### config.mk
export PLATFORM = asap7
export DESIGN_NAME = lpm_exec_unit
export DESIGN_NICKNAME = d
export VERILOG_FILES = /design/src/rtl/lpm_pkg.sv /design/src/rtl/lpm_exec_unit.sv
export SDC_FILE = /design/constraint.sdc
export NUM_CORES = 1
export LEC_CHECK = 0
export BUFFER_PORTS_ARGS = -buffer_cell BUFx4_ASAP7_75t_R
export CAP_MARGIN = 0
export CORE_MARGIN = 1
export CORE_UTILIZATION = 45
export CORNER = TC
export CTS_CLUSTER_DIAMETER = 10
export DETAILED_ROUTE_END_ITERATION = 8
export MAX_ROUTING_LAYER = M5
export PLACE_DENSITY_LB_ADDON = 0.25
export SLEW_MARGIN = 0
export SYNTH_ARGS = -nofsm -noshare
export SYNTH_HDL_FRONTEND = slang
export SYNTH_SLANG_ARGS = --single-unit
### constraint.sdc
# times in ps, capacitances in fF
create_clock -name clk -period 240 [get_ports clk]
set_input_delay 36 -clock clk [delete_from_list [all_inputs] [get_ports clk]]
set_output_delay 36 -clock clk [all_outputs]
set_load 3 [all_outputs]
### src/rtl/lpm_pkg.sv
// Shared encodings for the LPM execution unit: instruction modes, FSM states,
// fixed destination register and the byte-select helper.
// Purely declarative; no logic, no latency, no flow control.
package lpm_pkg;

  // lpm_mode encodings as decoded by the control unit
  localparam logic [1:0] LPM_R0      = 2'b00;  // LPM        -> R0
  localparam logic [1:0] LPM_RD      = 2'b01;  // LPM Rd,Z
  localparam logic [1:0] LPM_RD_ZINC = 2'b10;  // LPM Rd,Z+
  localparam logic [1:0] LPM_RSV     = 2'b11;  // reserved

  // FSM states
  localparam logic [1:0] ST_IDLE = 2'd0;
  localparam logic [1:0] ST_REQ  = 2'd1;
  localparam logic [1:0] ST_WB   = 2'd2;

  localparam logic [4:0] R0_ADDR = 5'd0;

  // Z[0] selects the high byte of the program-memory word
  function automatic logic [7:0] pick_byte(input logic [15:0] word,
                                           input logic        hi);
    return hi ? word[15:8] : word[7:0];
  endfunction

endpackage

### src/rtl/lpm_exec_unit.sv
// LPM / LPM Rd,Z / LPM Rd,Z+ executor: fetches program word Z>>1, writes the
// Z[0]-selected byte to the register file and optionally writes back Z+1.
// Latency: start edge -> pm_req next cycle; ack edge -> rf_we for one cycle.
// Backpressure: waits indefinitely in REQ for pm_ack; new starts while busy
// are dropped and flagged on err.
//
// Ports:
//   clk, reset          core clock, synchronous active-high reset
//   lpm_enable          control-unit strobe (2 cycles per LPM; rising edge starts)
//   lpm_mode, rd_sel    instruction variant and destination register
//   z_in                current Z pointer (R31:R30)
//   pm_req/pm_addr      program-memory word read request / word address
//   pm_ack/pm_rdata     read completion and data
//   rf_we/rf_waddr/rf_wdata   register-file write port
//   z_we/z_wdata        Z pointer write-back (Z+ mode only)
//   busy, err           not-idle flag; 1-cycle error pulse
module lpm_exec_unit
  import lpm_pkg::*;
#(
  parameter int PM_ADDR_W = 14
) (
  input  logic                 clk,
  input  logic                 reset,
  input  logic                 lpm_enable,
  input  logic [1:0]           lpm_mode,
  input  logic [4:0]           rd_sel,
  input  logic [15:0]          z_in,
  output logic                 pm_req,
  output logic [PM_ADDR_W-1:0] pm_addr,
  input  logic                 pm_ack,
  input  logic [15:0]          pm_rdata,
  output logic                 rf_we,
  output logic [4:0]           rf_waddr,
  output logic [7:0]           rf_wdata,
  output logic                 z_we,
  output logic [15:0]          z_wdata,
  output logic                 busy,
  output logic                 err
);

  localparam logic [31:0] PM_WORDS = 32'd1 << PM_ADDR_W;

  logic [1:0]  state;
  logic        en_q;
  logic [1:0]  mode_q;
  logic [4:0]  dest_q;
  logic [15:0] z_q;

  logic start;
  logic bad_req;

  // Only the rising edge of the strobe starts an op; the second enable cycle
  // and a level-held enable look identical to "no start".
  assign start = lpm_enable & ~en_q;

  assign bad_req = (lpm_mode == LPM_RSV) ||
                   ({17'd0, z_in[15:1]} >= PM_WORDS);

  always_ff @(posedge clk) begin
    if (reset) begin
      state    <= ST_IDLE;
      en_q     <= 1'b0;
      mode_q   <= LPM_R0;
      dest_q   <= R0_ADDR;
      z_q      <= '0;
      pm_req   <= 1'b0;
      pm_addr  <= '0;
      rf_we    <= 1'b0;
      rf_waddr <= '0;
      rf_wdata <= '0;
      z_we     <= 1'b0;
      z_wdata  <= '0;
      busy     <= 1'b0;
      err      <= 1'b0;
    end else begin
      en_q  <= lpm_enable;
      err   <= 1'b0;
      rf_we <= 1'b0;
      z_we  <= 1'b0;

      case (state)
        ST_IDLE: begin
          if (start) begin
            if (bad_req) begin
              err <= 1'b1;
            end else begin
              mode_q  <= lpm_mode;
              dest_q  <= (lpm_mode == LPM_R0) ? R0_ADDR : rd_sel;
              z_q     <= z_in;
              pm_req  <= 1'b1;
              pm_addr <= z_in[PM_ADDR_W:1];
              busy    <= 1'b1;
              state   <= ST_REQ;
            end
          end
        end

        ST_REQ: begin
          if (start) err <= 1'b1;
          // Byte capture and write launch share the ack edge so the write
          // strobe appears in the cycle right after the ack.
          if (pm_ack) begin
            pm_req   <= 1'b0;
            rf_we    <= 1'b1;
            rf_waddr <= dest_q;
            rf_wdata <= pick_byte(pm_rdata, z_q[0]);
            if (mode_q == LPM_RD_ZINC) begin
              z_we    <= 1'b1;
              z_wdata <= z_q + 16'd1;
            end
            state <= ST_WB;
          end
        end

        ST_WB: begin
          // A start landing on the completing edge is still an overrun.
          if (start) err <= 1'b1;
          busy  <= 1'b0;
          state <= ST_IDLE;
        end

        default: begin
          pm_req <= 1'b0;
          busy   <= 1'b0;
          state  <= ST_IDLE;
        end
      endcase
    end
  end

endmodule

Word-level counts from Yosys, hierarchy flattened
Index checks and enable logic that the tools add are counted.
{"block": "totals", "register_bits": 74, "mem_bits_ro": 0, "mem_bits_rw": 0, "output_inout_bits": 48, "mem_count": 0, "inputBits": 43, "wordCells": 58, "latch_bits": 0}
{"block": "classes", "n_shift": 0, "multipliers": 0, "magnitude_cmp": 1, "bitwise_logic": 6, "n_reduce_logical": 12, "muxes": 17, "n_addsub": 1, "div_mod_pow": 0, "eq_ne": 7}
{"cell": "adder 16 x 1 -> 16 bit, second input constant", "n": 1}
{"cell": ">= comparator 15 bit, second input constant", "n": 1}
{"cell": "AND reduction 3 bit", "n": 4}
{"cell": "2-to-1 mux 1 bit", "n": 8}
{"cell": "2-to-1 mux 8 bit", "n": 1}
{"cell": "== test 2 bit, second input constant", "n": 3}
{"cell": "2-to-1 mux 2 bit", "n": 3}
{"cell": "inequality test 2 bit, second input constant", "n": 3}
{"cell": "2-to-1 mux 5 bit", "n": 1}
{"cell": "inverter 1 bit", "n": 5}
{"cell": "zero test 2 bit", "n": 2}
{"cell": "one-hot mux 1 bit (2 select lines)", "n": 2}
{"cell": "one-hot mux 2 bit (2 select lines)", "n": 1}
{"cell": "AND reduction 4 bit", "n": 1}
{"cell": "OR reduction 2 bit", "n": 2}
{"cell": "one-hot mux 1 bit (3 select lines)", "n": 1}
{"cell": "OR reduction 3 bit", "n": 1}
{"cell": "== test 2 x 1 -> 1 bit, second input constant", "n": 1}
{"cell": "AND reduction 2 bit", "n": 1}
{"cell": "AND 1 bit", "n": 1}
{"cell": "logical OR 1 bit", "n": 1}

Longest topological paths before layout
Gate-level depths: netlist of run 1.
{"block": "depth", "word_depth": 5, "ltp_mapped": 6, "mapped_depth_nobuf": 4}

Worst setup path after synthesis of run 1
OpenSTA, ideal clock, no wires.
{"block": "synth_path", "path_type": "register to register", "from": "register state[0]", "to": "register z_wdata[4]", "n_path_buf": 1, "t_arrival_ps": 231.0, "period_less_slack_ps": 249.0, "setup_time_ps": 18.0, "setup_slack_ps": -9.0, "path_stages_with_launch": 6, "path_cell_list": "DFFHQNx1 > INVx1 > AND5x1 > BUFx3 > AND3x1 > OA21x2"}
{"block": "synth_via", "elab_chain_len": 2}
{"item": "start, declared", "line_no": "lpm_exec_unit.sv:43", "rtl": "logic [1:0] state;"}
{"item": "start signal, assigned", "line_no": "lpm_exec_unit.sv:61", "rtl": "state <= ST_IDLE;"}
{"item": "start signal, assigned", "line_no": "lpm_exec_unit.sv:93", "rtl": "state <= ST_REQ;"}
{"item": "start signal, assigned", "line_no": "lpm_exec_unit.sv:111", "rtl": "state <= ST_WB;"}
{"item": "== test 2 x 1 -> 1 bit", "line_no": "lpm_exec_unit.sv:81", "rtl": "case (state)"}
{"item": "AND reduction 3 bit (no source line)"}
{"item": "end signal, assigned", "line_no": "lpm_exec_unit.sv:109", "rtl": "z_wdata <= z_q + 16'd1;"}
{"item": "end, declared", "line_no": "lpm_exec_unit.sv:36", "rtl": "output logic [15:0] z_wdata,"}
Every way passes these cells.
A chain may end at the register's enable or synchronous reset.

Worst setup path after layout of run 1
{"block": "layout_path", "from": "register z_q[0]", "to": "register z_wdata[15]"}
{"block": "layout_via", "elab_chain_len": 1}
{"item": "start, declared", "line_no": "lpm_exec_unit.sv:47", "rtl": "logic [15:0] z_q;"}
{"item": "start signal, assigned", "line_no": "lpm_exec_unit.sv:89", "rtl": "z_q <= z_in;"}
{"item": "adder 16 x 1 -> 16 bit", "line_no": "lpm_exec_unit.sv:109"}
Every way passes these cells.

==> results.json, run 1 <==
{
  "fin_cells": 516,
  "p_leak_nw": 60.3,
  "dr_wl_m3_um": 387,
  "synth_comb_area_leader": "compound AO/OA/AOI/OAI gates",
  "design_area_um2": 56.0,
  "core_um2": 90.8,
  "hp-class": "in -> reg",
  "fin_crit_ps": 239,
  "syn2layout_area_growth_pct": 33.4,
  "cts_tree": "done",
  "syn_nets": 380,
  "synth-simple-area-share_pct": 20.9,
  "avgSynthCellArea_um2": 0.125,
  "diodes": 0,
  "synth.area.top_cells": "DFFHQNx1 (42%), OA211x2 (12%), INVx1 (6.6%)",
  "dpl_cell_area_um2": 54.2,
  "grt_pass1_wl_um": 1390,
  "place_congestion": 0.542,
  "synthAdderAreaFrac_pct": 0,
  "die-height_um": 11.7,
  "dp_cells": 497,
  "io_pins": 91,
  "cts_made_buffers": 9,
  "port_buffers": 90,
  "place_hpwl_um": 656,
  "use_m2_pct": 18.3,
  "synth_top_area_share_pct": 41.6,
  "mostFrequentLayoutCell": "BUFx4",
  "cpPeakStageDelay_ps": 61,
  "busiest_layer": "M2",
  "htreeDepth": 3,
  "cp.arrival_ps": 297,
  "drtAntennaViolNets": 0,
  "routed_wl_um": 860,
  "yosysWarningCount": 1,
  "criticalPathCategory": "reg -> reg",
  "p_per_area_nw_per_um2": 10900,
  "post-route-drc-count": 0,
  "synth_compound_area_share_pct": 22.4,
  "tightestPinTransition_ps": 86.5,
  "final_nets": 484,
  "maxCapViolCount": 0,
  "crit_path_end_kind": "flop",
  "m4_length_um": 68,
  "synth_area_leader_cell": "DFFHQNx1",
  "ys_types": 28,
  "vdd_drop_max_v": 0.00302,
  "setup_tns_ps": 0,
  "path_delay_family": "simple AND/OR/NAND/NOR gates",
  "fin_util_pct": 61.7,
  "dr.pass1.iters": 3,
  "routedWlPerCell_um": 1.67,
  "cp_slowest_cell": "DFFHQNx1",
  "required_ps": 298,
  "dieArea_um2": 136,
  "p_total_uw": 611,
  "slew_headroom_pct": 73.0,
  "whs_ps": 12.8,
  "period_share_pct": 99.6,
  "grt_pass1_vias": 3065,
  "fill_cells": 543,
  "cts.sinks": 60,
  "drt_iter0_drc": 76,
  "grt.m4_usage_pct": 2.57,
  "postSynthCellCount": 337,
  "start_util_pct": 46.3,
  "synthXorXnorAreaFrac_pct": 1.94,
  "gr-total-overflow": 0,
  "cp_cell_sequence": "OR4x1, OR3x1, OR5x1, OA211x2",
  "ys_seq_area_share_pct": 41.6,
  "finalWorstSetupSlack_ps": 1.03,
  "drive_gt1_share_pct": 52.9,
  "max_freq_mhz": 4180,
  "seq_area_um2": 17.5,
  "start_kind": "flop",
  "cp_max_fo": 6,
  "cp_num_buf_inv": 0,
  "post_drt_via_cell_ratio": 6.17,
  "grt_max_degree": 23,
  "ys_ff_latch": 60,
  "wl_m2_um": 354,
  "grt_usage_pct": 10.3,
  "slew_viol_final": 0,
  "post-place-ws_ps": 4.82,
  "gr-usage-m3_pct": 14.2,
  "finalClockSkew_ps": 5.29,
  "path_clk_slew_ps": 28,
  "finalSetupViolCount": 0,
  "core.rowCount": 35,
  "rsz0062_at_grt": "yes",
  "async_flop_share_pct": 0,
  "netlist_area_um2": 42.0,
  "worst_skew_pair.late_latency_ps": 61,
  "multi_input_area_um2": 19.3,
  "die_x_um": 11.7,
  "final_cell_mix": "BUFx4 (90), INVx1 (61), DFFHQNx1 (60)",
  "vias": 3185,
  "clockRootBuffer": "BUFx2",
  "status": "complete, no violations",
  "cts_max_path_buffers": 2,
  "synth-main-ff-cell": "DFFHQNx1",
  "hold_viol_final": 0
}
cells in the mapped netlist, types with 2 or more instances:
| cell type | instances |
|---|---|
| AND4x1 | 5 |
| OA21x2 | 14 |
| AND3x1 | 7 |
| OR5x1 | 4 |
| AO21x1 | 8 |
| NOR2x1 | 8 |
| NOR3x1 | 4 |
| BUFx2 | 30 |
| OAI21x1 | 3 |
| AOI211x1 | 9 |
| AND5x1 | 2 |
| XNOR2x2 | 4 |
| DFFHQNx1 | 60 |
| OA211x2 | 43 |
| OR3x1 | 8 |
| OR4x1 | 4 |
| OR2x2 | 15 |
| INVx1 | 63 |
| NAND2x1 | 25 |
| BUFx3 | 4 |
| AND2x2 | 10 |
sequential cells by signal, indices dropped and copies added, names as in the netlist:
| signal | flops |
|---|---|
| rf_we | 1 |
| z_q | 3 |
| rf_wdata | 8 |
| z_wdata | 16 |
| en_q | 1 |
| z_we | 1 |
| rf_waddr | 5 |
| dest_q | 5 |
| mode_q | 2 |
| pm_addr | 13 |
| pm_req | 1 |
| err | 1 |
| busy | 1 |
| state | 2 |
logic make-up (layout without fill, tap and decap cells):
group | Yosys count | count (layout)
DFF | 60 | 60
and+or+nand+nor | 93 | 93
xor gates and xnor gates | 5 | 5
buffers and inverters | 99 | 208
AOI/OAI and AO/OA | 80 | 80
worst reg2reg max path: stages (launching register included):
cell      delay [ps]
DFFHQNx1          61
OR4x1             56
OR3x1             38
OR5x1             46
OA211x2           36
what timing repair did:
| item | in CTS | in global routing |
|---|---|---|
| endpoints found under the setup margin | 1 | 22 |
| setup buffers | 0 | 2 |
| hold endpoints to repair | 2 | 0 |
| gates resized for setup | 0 | 3 |
| pin swaps | 1 | 0 |
| hold buffers | 1 | 0 |
area by class of cell:
cell class	count	share of cell area [%]
multi-input cells	178	34.5
repair buffers	128	23.0
well taps	70	3.64
clock buffers	16	2.55
flip-flops and latches	60	31.2
inverters	64	5.07
per-layer routing:
metal | vias to the layer above | share of wire [%]
M7 | - | 0
M6 | 0 | 0
M5 | 0 | 5.8
M4 | 59 | 7.9
M3 | 172 | 45
M2 | 1641 | 41
M1 | 1313 | -
where the power goes:
part	total [mW]	leakage [nW]	switching (mW)	internal, mW
combinational	0.103	45.5	0.0449	0.0580
sequential	0.315	13.3	0.00667	0.308
clock	0.193	1.53	0.104	0.0893
final timing paths:
| kind | from | endpoint | slack, ps | depth (start not counted) |
|---|---|---|---|---|
| max reg2reg | z_q[0]$_SDFFE_PP0P_ | z_wdata[15]$_SDFFE_PP0P_ | 1 | 4 |
| max | z_q[0]$_SDFFE_PP0P_ | z_wdata[15]$_SDFFE_PP0P_ | 1 | 4 |
| min reg2reg | rf_wdata[1]$_SDFFE_PP0P_ | rf_wdata[1]$_SDFFE_PP0P_ | 57 | 1 |
| min | z_in[0] | z_q[0]$_SDFFE_PP0P_ | 13 | 2 |
Note: power is estimated with default switching activity, not from simulation.
==> inputs of run 2 (changes only) <==
==> constraint.sdc (replaced) <==
# times in ps, capacitances in fF
create_clock -name clk -period 240 [get_ports clk]
set_input_delay 12 -clock clk [delete_from_list [all_inputs] [get_ports clk]]
set_output_delay 12 -clock clk [all_outputs]
set_load 3 [all_outputs]
==> results.json, run 2 (synthesis gave the netlist of run 1 again) <==
{
  "setup_tns_ps": 0,
  "top_regs": "z_wdata: 16 flops, pm_addr: 13 flops, rf_wdata: 8 flops",
  "die-height_um": 11.7,
  "core_um2": 90.8,
  "routedWlPerCell_um": 1.69,
  "cp_slowest_cell": "DFFHQNx1",
  "drtAntennaViolNets": 0,
  "dr.pass1.iters": 4,
  "mostFrequentLayoutCell": "BUFx4",
  "start_kind": "flop",
  "post_drt_via_cell_ratio": 6.21,
  "largest_reg_flops": 16,
  "htreeDepth": 3,
  "cts_tree": "done",
  "worst_skew_pair.late_latency_ps": 63,
  "maxCapViolCount": 0,
  "finalSetupViolCount": 0,
  "crit_path_end_kind": "flop",
  "gr-total-overflow": 0,
  "grt_pass1_vias": 3202,
  "hp-class": "in -> reg",
  "grt_pass1_wl_um": 1430,
  "port_buffers": 90,
  "hold_viol_final": 0,
  "drt_iter0_drc": 62,
  "tightestPinTransition_ps": 86.8,
  "diodes": 0,
  "die_x_um": 11.7,
  "fill_cells": 483,
  "place_hpwl_um": 650,
  "p_leak_nw": 62.7,
  "multi_input_area_um2": 19.4,
  "vias": 3321,
  "cts_made_buffers": 9,
  "grt_usage_pct": 10.6,
  "core.rowCount": 35,
  "dieArea_um2": 136,
  "criticalPathCategory": "reg -> reg",
  "p_per_area_nw_per_um2": 11900,
  "cp_max_fo": 22,
  "slew_headroom_pct": 72.9,
  "cts.sinks": 60,
  "io_pins": 91,
  "place_congestion": 0.566,
  "path_clk_slew_ps": 31,
  "cpPeakStageDelay_ps": 62,
  "fin_crit_ps": 237,
  "fin_util_pct": 63.8,
  "top_register": "z_wdata",
  "p_total_uw": 690,
  "required_ps": 289,
  "post-route-drc-count": 0,
  "dp_cells": 490,
  "clockRootBuffer": "BUFx2",
  "max_freq_mhz": 4220,
  "cp_cell_sequence": "BUFx6f, OR5x1, BUFx3, OAI21x1, AO21x1, OA211x2",
  "whs_ps": 3.55,
  "syn2layout_area_growth_pct": 37.9,
  "grt_max_degree": 30,
  "seq_area_um2": 17.5,
  "final_nets": 503,
  "status": "complete, no violations",
  "slew_viol_final": 0,
  "routed_wl_um": 906,
  "cp.arrival_ps": 286,
  "final_cell_mix": "BUFx4 (90), INVx1 (62), DFFHQNx1 (60)",
  "rsz0062_at_grt": "yes",
  "cts_max_path_buffers": 2,
  "drive_gt1_share_pct": 54.4,
  "finalClockSkew_ps": 5.60,
  "period_share_pct": 98.8,
  "vdd_drop_max_v": 0.00438,
  "start_util_pct": 46.3,
  "fin_cells": 535
}
run 2: cell count changes in the layout (fill, tap and decap cells not counted), moves of 2 or more:
| cell | previous run | this run |
|---|---|---|
| BUFx10 | 1 | 4 |
| BUFx2 | 13 | 34 |
| BUFx3 | 30 | 27 |
| BUFx4f | 3 | 1 |
| BUFx6f | 7 | 5 |
run 2: where the power goes:
part / switching (mW) / internal (mW)
logic: 0.0465 / 0.0599
clock network: 0.110 / 0.159
registers: 0.00665 / 0.308
total: 0.163 / 0.528
run 2: final timing paths:
check                                    startpoint                       to  slack [ps]  cells past startpoint
worst min register to register      en_q$_SDFF_PP0_           err$_SDFF_PP0_          57                      1
worst max register to register  z_q[0]$_SDFFE_PP0P_  z_wdata[6]$_SDFFE_PP0P_           3                      6
worst max-delay path            z_q[0]$_SDFFE_PP0P_  z_wdata[6]$_SDFFE_PP0P_           3                      6
worst min-delay path                        z_in[0]      z_q[0]$_SDFFE_PP0P_           4                      3
run 2: timing repair:
| item | in CTS | in global routing |
|---|---|---|
| hold buffers | 23 | 0 |
| pin swaps | 1 | 2 |
| gates cloned | 0 | 2 |
| setup buffers | 1 | 3 |
| endpoints found under the setup margin | 1 | 28 |
| hold endpoints to repair | 20 | 0 |
| resized for setup | 0 | 2 |
run 2: area by class of cell:
class	count	share of cell area, %
clock buffer	16	3.62
sequential	60	30.2
inverter	64	4.88
tap	70	3.52
multi-input combinational	179	33.6
timing repair buffer	146	24.2
run 2: through the flow:
stage                     worst slack (ps)  area, um^2
after floorplan                      -5.16        42.2
after detailed placement              2.54        53.5
after CTS                            0.886        57.3
final                                 2.86        57.9
after global routing                 -1.11        57.9
after global placement                7.46        53.5
run 2: worst max-delay path, delay by kind of cell (launching register included):
family,cells,cell delay (ps)
buffers and inverters,2,57
AO/OA/AOI/OAI,3,57
AND/OR/NAND/NOR,1,47
flip-flops,1,62
run 2: metal layers:
layer	wire (um)	global-route usage [%]	vias up	share of wire (%)
M1	-	-	1355	-
M2	358	17.8	1712	40
M3	412	15.5	195	45
M4	89	3.02	59	9.8
M5	46	3.70	0	5.1
M6	0	-	0	0
M7	0	-	-	0
==> inputs of run 3 (changes only) <==
--- a/config.mk
+++ b/config.mk
@@ -8,13 +8,14 @@
 export BUFFER_PORTS_ARGS = -buffer_cell BUFx4_ASAP7_75t_R
 export CAP_MARGIN = 0
 export CORE_MARGIN = 1
-export CORE_UTILIZATION = 45
+export CORE_UTILIZATION = 30
 export CORNER = TC
 export CTS_CLUSTER_DIAMETER = 10
+export CTS_CLUSTER_SIZE = 12
 export DETAILED_ROUTE_END_ITERATION = 8
 export MAX_ROUTING_LAYER = M5
 export PLACE_DENSITY_LB_ADDON = 0.25
-export SLEW_MARGIN = 0
+export SLEW_MARGIN = 25
 export SYNTH_ARGS = -nofsm -noshare
 export SYNTH_HDL_FRONTEND = slang
 export SYNTH_SLANG_ARGS = --single-unit
==> results.json, run 3 (synthesis gave the netlist of run 1 again) <==
{
  "status": "complete, no violations",
  "finalClockSkew_ps": 2.98,
  "drive_gt1_share_pct": 53.8,
  "final_nets": 499,
  "crit_path_end_kind": "flop",
  "place_congestion": 0.560,
  "dr.pass1.iters": 3,
  "wl_m2_um": 401,
  "cts.sinks": 60,
  "hp-class": "in -> reg",
  "place_hpwl_um": 695,
  "cts_made_buffers": 9,
  "setup_tns_ps": 0,
  "die_x_um": 13.8,
  "grt_pass1_vias": 3153,
  "reg2reg_from": "pm_addr[1]$_SDFFE_PP0P_",
  "cts_max_path_buffers": 2,
  "grt_pass1_wl_um": 1480,
  "cts_tree": "done",
  "top_register": "z_wdata",
  "finalSetupViolCount": 0,
  "dieArea_um2": 191,
  "routedWlPerCell_um": 1.72,
  "vias": 3197,
  "grt_usage_pct": 7.93,
  "dr_wl_m3_um": 417,
  "syn2layout_area_growth_pct": 35.5,
  "tightestPinTransition_ps": 85.3,
  "largest_reg_flops": 16,
  "slew_headroom_pct": 73.3,
  "diodes": 0,
  "start_util_pct": 30.7,
  "die-height_um": 13.8,
  "cp.arrival_ps": 292,
  "drt_iter0_drc": 61,
  "max_freq_mhz": 4230,
  "dp_cells": 507,
  "start_kind": "flop",
  "routed_wl_um": 933,
  "post-route-drc-count": 0,
  "post_drt_via_cell_ratio": 5.89,
  "gr-total-overflow": 0,
  "drtAntennaViolNets": 0,
  "grt_max_degree": 31,
  "io_pins": 91,
  "fin_cells": 543,
  "min_from": "reset",
  "maxCapViolCount": 0,
  "top_regs": "z_wdata: 16 flops, pm_addr: 13 flops, rf_wdata: 8 flops",
  "path_clk_slew_ps": 19,
  "core.rowCount": 43,
  "period_share_pct": 98.5,
  "final_cell_mix": "BUFx4 (99), INVx1 (63), DFFHQNx1 (60)",
  "core_um2": 137,
  "criticalPathCategory": "reg -> reg",
  "port_buffers": 90,
  "slew_viol_final": 0,
  "cp-startpoint": "pm_addr[1]$_SDFFE_PP0P_",
  "required_ps": 296,
  "clockRootBuffer": "BUFx4",
  "htreeDepth": 3,
  "p_per_area_nw_per_um2": 10500,
  "mostFrequentLayoutCell": "BUFx4",
  "fin_crit_ps": 236,
  "hold_viol_final": 0,
  "vdd_drop_max_v": 0.00281,
  "setup.reg_to_reg.worst_slack_ps": 4,
  "m4_length_um": 65,
  "worst_skew_pair.late_latency_ps": 60,
  "cp_max_fo": 5,
  "rsz0062_at_grt": "no",
  "p_leak_nw": 60.8
}
run 3: cell types whose count changed in the layout (fill, tap and decap cells not counted), sizes merged:
cell  previous run  this run
BUF            162       155
AND5             3         2
run 3: through the flow:
step           worst slack (ps)  utilization, %  power [mW]  hold WS, ps  area [um^2]
2_1_floorplan             -5.16               -       0.386         15.6         42.2
4_1_cts                    1.94            41.5       0.603         1.27         56.7
3_5_place_dp               6.36            39.5       0.428         44.5         54.0
3_3_place_gp               9.15            39.5       0.427         44.8         54.0
6_report                   3.70            41.7       0.598         2.48         56.9
5_1_grt                   0.146            41.7       0.619         1.35         56.9
run 3: where the power goes:
group / switching (mW) / internal [mW]
registers: 0.00684 / 0.310
clock network: 0.0944 / 0.0829
logic: 0.0454 / 0.0584
total: 0.147 / 0.451
run 3: final timing paths:
kind | endpoint | cells after the start
setup reg to reg | z_wdata[15]$_SDFFE_PP0P_ | 4
hold / removal | rf_wdata[0]$_SDFFE_PP0P_ | 3
setup / recovery | z_wdata[15]$_SDFFE_PP0P_ | 4
hold reg to reg | rf_wdata[0]$_SDFFE_PP0P_ | 1
run 3: area by class of cell:
cell class | count | area, um^2
multi-input combinational | 178 | 19.2
clock buffer | 12 | 1.18
fill | 737 | 79.7
tap | 86 | 2.51
timing repair buffer | 143 | 13.7
sequential | 60 | 17.5
inverter | 64 | 2.81
run 3: metal layers:
layer | global-route usage, % | vias to the layer above | share of wire [%]
M1 | - | 1340 | -
M2 | 13.8 | 1621 | 43
M3 | 11.0 | 170 | 45
M4 | 2.29 | 66 | 7.0
M5 | 2.88 | 0 | 5.3
M6 | - | 0 | 0
M7 | - | - | 0
run 3: worst max-delay path: stages (launching register included):
cell and delay [ps]:
DFFHQNx1 59, OR4x1 55, OR3x1 36, OR5x1 45, OA211x2 36
run 3: timing repair:
action / CTS / global route
endpoints found under the setup margin: 0 / 16
resized for setup: 0 / 2
setup buffers: 0 / 1
hold buffers: 21 / 0
hold endpoints to repair: 16 / 0
